**src/rtl/cpu_decode_pipe.sv**
```systemverilog
// Decode stage: field split, register file read with optional bypass,
// load-use hazard bubbles and a ready/valid ID/EX output register.
module cpu_decode_pipe #(
  parameter int WIDTH    = 32,
  parameter int NREGS    = 32,
  parameter int SIGN_EXT = 1,
  parameter int BYPASS   = 1
) (
  input  logic             clk,
  input  logic             rst,
  input  logic             in_valid,
  output logic             in_ready,
  input  logic [WIDTH-1:0] instr,
  input  logic             wb_we,
  input  logic [4:0]       wb_wnum,
  input  logic [WIDTH-1:0] wb_wdata,
  input  logic             ex_is_load,
  input  logic [4:0]       ex_rt,
  input  logic             flush,
  output logic             out_valid,
  input  logic             out_ready,
  output logic [WIDTH-1:0] out_rdata1,
  output logic [WIDTH-1:0] out_rdata2,
  output logic [WIDTH-1:0] out_imm,
  output logic [WIDTH-1:0] out_addr,
  output logic [5:0]       out_opcode,
  output logic [5:0]       out_funct,
  output logic [4:0]       out_shamt,
  output logic [4:0]       out_rs,
  output logic [4:0]       out_rt,
  output logic [4:0]       out_dst,
  output logic [15:0]      stall_cnt
);

  logic [WIDTH-1:0] rf [32];

  logic [5:0]       opcode;
  logic [5:0]       funct;
  logic [4:0]       rs;
  logic [4:0]       rt;
  logic [4:0]       rd;
  logic [4:0]       shamt;
  logic [WIDTH-1:0] imm_ext;
  logic [WIDTH-1:0] addr_ext;
  logic [WIDTH-1:0] rdata1;
  logic [WIDTH-1:0] rdata2;
  logic             hazard;
  logic             load_en;
  logic             accept;
  logic             unused_hi;

  assign opcode = instr[31:26];
  assign rs     = instr[25:21];
  assign rt     = instr[20:16];
  assign rd     = instr[15:11];
  assign shamt  = instr[10:6];
  assign funct  = instr[5:0];

  assign unused_hi = ^instr;

  assign imm_ext = (SIGN_EXT != 0)
    ? {{(WIDTH-16){instr[15]}}, instr[15:0]}
    : {{(WIDTH-16){1'b0}}, instr[15:0]};
  assign addr_ext = {{(WIDTH-26){1'b0}}, instr[25:0]};

  function automatic logic [WIDTH-1:0] rd_port(
    input logic [4:0]       idx,
    input logic [WIDTH-1:0] stored,
    input logic             we,
    input logic [4:0]       wnum,
    input logic [WIDTH-1:0] wdata
  );
    if (idx == 5'd0 || int'(idx) >= NREGS)
      return '0;
    if (BYPASS != 0 && we && wnum == idx)
      return wdata;
    return stored;
  endfunction

  assign rdata1 = rd_port(rs, rf[rs], wb_we, wb_wnum, wb_wdata);
  assign rdata2 = rd_port(rt, rf[rt], wb_we, wb_wnum, wb_wdata);

  assign hazard = in_valid & ex_is_load & (ex_rt != 5'd0)
                & ((ex_rt == rs) | (ex_rt == rt));
  assign load_en  = ~out_valid | out_ready;
  assign accept   = in_valid & ~hazard;
  assign in_ready = flush | (load_en & ~hazard);

  // Entry 0 and entries at or above NREGS are never written, so stay zero
  always_ff @(posedge clk or negedge rst) begin
    if (!rst) begin
      for (int i = 0; i < 32; i++) rf[i] <= '0;
    end else begin
      for (int i = 1; i < 32; i++)
        if (i < NREGS && wb_we && wb_wnum == 5'(i))
          rf[i] <= wb_wdata;
    end
  end

  always_ff @(posedge clk or negedge rst) begin
    if (!rst) begin
      out_valid  <= 1'b0;
      out_rdata1 <= '0;
      out_rdata2 <= '0;
      out_imm    <= '0;
      out_addr   <= '0;
      out_opcode <= '0;
      out_funct  <= '0;
      out_shamt  <= '0;
      out_rs     <= '0;
      out_rt     <= '0;
      out_dst    <= '0;
      stall_cnt  <= '0;
    end else begin
      if (hazard && stall_cnt != 16'hFFFF)
        stall_cnt <= stall_cnt + 16'd1;
      if (flush) begin
        out_valid <= 1'b0;
      end else if (load_en) begin
        out_valid <= accept;
        if (accept) begin
          out_rdata1 <= rdata1;
          out_rdata2 <= rdata2;
          out_imm    <= imm_ext;
          out_addr   <= addr_ext;
          out_opcode <= opcode;
          out_funct  <= funct;
          out_shamt  <= shamt;
          out_rs     <= rs;
          out_rt     <= rt;
          out_dst    <= (opcode == 6'd0) ? rd : rt;
        end
      end
    end
  end

endmodule
```
**config.mk**
```make
export PLATFORM = asap7
export DESIGN_NAME = cpu_decode_pipe
export DESIGN_NICKNAME = d
export VERILOG_FILES = /design/src/rtl/cpu_decode_pipe.sv
export SDC_FILE = /design/constraint.sdc
export NUM_CORES = 2
export LEC_CHECK = 0
export BUFFER_PORTS_ARGS = -buffer_cell BUFx2_ASAP7_75t_R
export CAP_MARGIN = 10
export CORE_AREA = 1 1 46.7 46.9
export CORNER = TC
export CTS_CLUSTER_DIAMETER = 10
export DETAILED_ROUTE_END_ITERATION = 16
export DIE_AREA = 0 0 47.7 47.9
export PLACE_DENSITY = 0.76
export SLEW_MARGIN = 10
export SYNTH_ARGS = -nofsm -noshare
export SYNTH_HDL_FRONTEND = slang
export SYNTH_SLANG_ARGS = --single-unit
```
**constraint.sdc**
```tcl
# times in ps, capacitances in fF
create_clock -name clk -period 390 [get_ports clk]
set_clock_uncertainty 20 [all_clocks]
set_input_delay 58.5 -clock clk [delete_from_list [all_inputs] [get_ports clk]]
set_output_delay 58.5 -clock clk [all_outputs]
set_load 0.5 [all_outputs]
```
======== Word-level counts from Yosys, hierarchy flattened ========
Cells that the tools add are included.
W data, S select, Z words.
storage, ports and cells
  register bits ........................... 1147
  bits of input ports ..................... 81
  output and inout bits ................... 178
cells by class
  $add $sub $neg .......................... 1
  mux-type cells .......................... 23
  eq/ne operators ......................... 36
  magnitude comparators ................... 2
  bitwise logic cells ..................... 13
  reduce and logical (&&, ||, !) cells .... 40
operator list
  cell                     count
  $mux W32                 12
  $bmux W32 S5             2
  $eq A5 B5 Y1 const B     16
  $eq A5 B4 Y1 const B     8
  $logic_and A1 B1 Y1      34
  $eq A5 B3 Y1 const B     4
  $eq A5 B5 Y1             4
  $add A16 B1 Y16 const B  1
  $ne A16 B16 Y1 const B   1
  $ge A6 B6 Y1 const B     2
  $not A5 Y6               2
  $eq A5 B2 Y1 const B     2
  $logic_not A5 Y1         2
  $mux W1                  8
  $logic_not A6 Y1         1
  $and A1 B1 Y1            5
  $eq A5 B1 Y1 const B     1
  $mux W5                  1
  $reduce_bool A5 Y1       1
  $not A1 Y1               3
  $or A1 B1 Y1             3
  $reduce_and A3 Y1        1
  $reduce_bool A2 Y1       1

======== Longest topological paths before layout ========
  word-level depth ........................ 7
  gate-level depth with buffers ........... 10

======== Least setup slack after synthesis ========
No wires, ideal clock.
  kind .................................... input port to flip-flop
  start ................................... in instr[16]
  end ..................................... reg stall_cnt[15]
  stages .................................. 9
  setup slack ............................. 51.9 ps
  required time ........................... 343.3 ps
  path buffers ............................ 3
  data arrival time ....................... 291.4 ps
  cell sequence ........................... BUFx4f XNOR2x2 AND5x1 OAI21x1 BUFx6f OR3x1 BUFx3 OR4x1 NAND2x1
on the way
  word-level cells in the longest chain between the ends .. 4
RTL lines
  what                    line  source
  start: declaration      13    input logic [WIDTH-1:0] instr,
  $eq A5 B5 Y1            84    & ((ex_rt == rs) | (ex_rt == rt));
  $or A1 B1 Y1            84
  $and A1 B1 Y1           84
  $logic_and A1 B1 Y1     115   if (hazard && stall_cnt != 16'hFFFF)
  end signal: assignment  116   stall_cnt <= stall_cnt + 16'd1;
  end: declaration        32    output logic [15:0] stall_cnt
Every way passes these cells.
A chain may end at the register's enable or synchronous reset.

======== Final worst setup path ========
  start ................................... in instr[21]
  end ..................................... reg out_rdata1[8]
on the way
  word-level cells in the longest chain between the ends .. 6
  elaborated cells on any way between the ends .. 19
  those cells by class .................... eq/ne: 2; mux: 9; bitwise: 5; reduce/logical: 3
RTL lines
  what                                                                  line    source
  $not A5 Y6 (not written as such) (tied with other cells)              80      assign rdata1 = rd_port(rs, rf[rs], wb_we, wb_wnum, wb_wdata);
  $bmux W32 S5 (tied with other cells)                                  80
  $mux W32 (not written as such) (tied with other cells) (2 in series)  80
  $mux W32 or $and A1 B1 Y1 (tied branches)                             77, 86
  $mux W32 or $reduce_and A3 Y1 (tied branches)                         n/a
  end signal: assignment                                                122     out_rdata1 <= rdata1;
  end: declaration                                                      22      output logic [WIDTH-1:0] out_rdata1,
Parallel ways exist; a longest one is shown, timed or not. The select of a mux whose other input is x is not followed.

==> impl_metrics.yaml <==
floorplanning:
  rows: 169
  die_x_um: 47.7
  fp.dieH_um: 47.9
  start_util_pct: 48.8
  core_um2: 2080
  die-area_um2: 2280
  io_pins: 259
route:
  first_iter_violations: 2627
  route.final.wire_length_um: 30600
  drt_pass1_iterations: 4
  detail-route-antenna-nets: 0
  drc_errors: 0
  wire_per_inst_um: 3.33
  vias: 80519
  viasPerCell: 8.76
placement:
  portBuffers: 252
  pre_cts_slack_ps: -10.2
  dp.cells: 8983
  gp_congestion: 0.615
  hpwl_um: 18900
finish:
  stdcell_count: 9189
  multi_input_area_um2: 504
  fillers: 9928
  drive_above_1_share_pct: 23.8
  final_nets: 8798
  areaGrowthSynthToFinish_pct: 10.1
  ff_latch_area_um2: 421
  final_util_pct: 53.7
  n_antenna_cell: 0
sta:
  fin_crit_sh_pct: 96.4
  setup_viol: 0
  hold_viol_final: 0
  rsz0062_at_grt: "false"
  layout_setup_ws_ps: 14.2
  relSlewSlack_pct: 16.0
  fmax_mhz: 2660
  worst_slew_pin_slew_ps: 269
  period_needed_ps: 376
  slew_viol_final: 0
  whs_ps: 10.7
yosys:
  yosys.cell_types.count: 37
  synth.cell_area_um2: 1020
  synth_seq_area_share_pct: 41.4
  yosysWarnings: 1
  synthTopCellsByArea: "DFFASRHQNx1 (41%), AO21x1 (11%), NOR2x1 (9.4%), OA211x2 (7.4%), NAND2x1 (5.9%)"
  synth_top_area_cell: "DFFASRHQNx1"
  syn_avg_cell_area_um2: 0.132
  ys_ff_latch: 1110
  yosysTopAreaCellShare_pct: 41.4
  syn_inst: 7711
global_routing:
  grt_start_max_net_pins: 121
  track_usage_pct: 15.5
  grt_pass1_wl_um: 43500
  overflow: 0
  grt_pass1_vias: 68877
setup_path:
  crit_fanout: 76
  path_class: "in -> reg"
  critical_path.endpoint_type: "flop"
  crit_path_top_delay_cell: "OA211x2"
  critical_path_buf_inv_count: 2
  cp_data_required_time_ps: 452
  cp_cell_sequence: "BUFx8 -> BUFx10 -> OA211x2 -> OR3x1 -> AO32x1 -> OA22x2 -> AO21x1"
  cp-start-kind: "primary input"
  slowest_delay_ps: 101
  cp_top_family: "compound AO/OA/AOI/OAI gates"
  arrival_ps: 438
clocking:
  cts_tree: "built"
  cts-resized-gates: 0
  insertion_delay_ps: 98
  postCtsSetupBuffers: 0
  clock_path_buffers: 3
  clkTransAtPathRegs_ps: 18
  clkSinkCount: 1110
  h-tree-depth: 3
  root_buffer: "BUFx16f"
  hold_buffers: 89
  numCtsBuffers: 66
power:
  power_uw: 11700
  leakage_uw: 0.734
  ir_drop_uv: 4830
  power_density_nw_per_um2: 10500
hold_path:
  hold_class: "in -> reg"
outcome:
  status: "finished, final reports clean"
job:
  drv_cap: 0
-- layout make-up --
cell class / instances / area share [%]
Tap cell: 423 / 1.10
Multi-Input combinational cell: 5107 / 45.1
Clock inverter: 19 / 0.263
Inverter: 658 / 2.60
Timing Repair Buffer: 658 / 5.96
Sequential cell: 1110 / 37.6
Tie cell: 1116 / 4.36
Clock buffer: 98 / 3.02
-- Yosys cell counts --
cell type    instances
AO21x1            1306
DFFASRHQNx1       1110
NOR2x1            1087
BUFx2              785
NAND2x1            687
INVx1              658
OA211x2            645
OA21x2             302
OR3x1              177
OR2x2              141
AND3x1             122
AO221x1            114
AND2x2             106
AOI211x1            96
OAI21x1             79
AO32x1              53
BUFx3               41
OA221x2             32
OAI22x1             32
OA31x2              21
XNOR2x2             21
OA22x2              19
AND4x1              17
OR4x1               13
AO31x2              12
AOI21x1              7
BUFx6f               6
OR5x1                6
XNOR2x1              5
AND5x1               3
BUFx4f               2
AND3x4               1
AOI22x1              1
NAND3x1              1
OA222x2              1
TIEHIx1              1
TIELOx1              1
-- cell families after synthesis --
kind of cell              synth area share (%)
DFF                                       41.4
and+or+nand+nor                           20.4
AOI/OAI and AO/OA                         28.8
xor gates and xnor gates                 0.418
buffers and inverters                     8.93
other                                  0.00861
-- per-stage QoR --
stage | area (µm²) | TNS, ps
finish | 1120 | 0
global route | 1120 | 0
CTS | 1120 | 0
detailed placement | 1080 | -33.8
global placement | 1080 | -53.0
floorplan | 1060 | 0
-- per-layer routing --
metal	vias up	global-route usage [%]	routed length [µm]
M5	29	4.04	1270
M6	2	0.00270	21
M1	26910	-	-
M3	8714	31.8	14900
M2	43966	35.2	8500
M7	-	0.0144	3
M4	898	5.01	5930
-- state kept, by name (all words and copies together) (netlist names) --
name and cells:
rf 992, out_imm 15, stall_cnt 16, out_rt 4, out_rdata1 32, out_opcode 6
out_valid 1, out_addr 2, out_rs 5, out_dst 5, out_rdata2 32
-- power breakdown --
group	internal [µW]	switching [µW]
Clock	1960	1290
Sequential	4130	838
Combinational	1920	1600
Total	8010	3720
-- final timing paths --
kind                                start        endpoint  slack, ps  cells past startpoint
min in group asynchronous             rst         rf[781]         20                      4
min reg2reg                out_rdata2[24]  out_rdata2[24]         39                      1
max                             instr[21]   out_rdata1[8]         14                      7
min                          wb_wdata[23]         rf[759]         11                      2
max reg2reg                     out_valid       out_valid         34                      8
max in group asynchronous             rst         rf[190]        145                      6
-- cells in the final DEF, fill, tap and decap left out, types with 96 or more instances in the layout --
cell            n
AND2x2        106
AND3x1        122
AO21x1       1306
AO221x1       114
AOI211x1       96
BUFx2         340
BUFx3         143
BUFx6f        138
DFFASRHQNx1  1110
INVx1         649
NAND2x1       687
NOR2x1       1087
OA211x2       645
OA21x2        302
OR2x2         141
OR3x1         177
TIEHIx1      1110
Note: power is estimated with default switching activity, not from simulation.
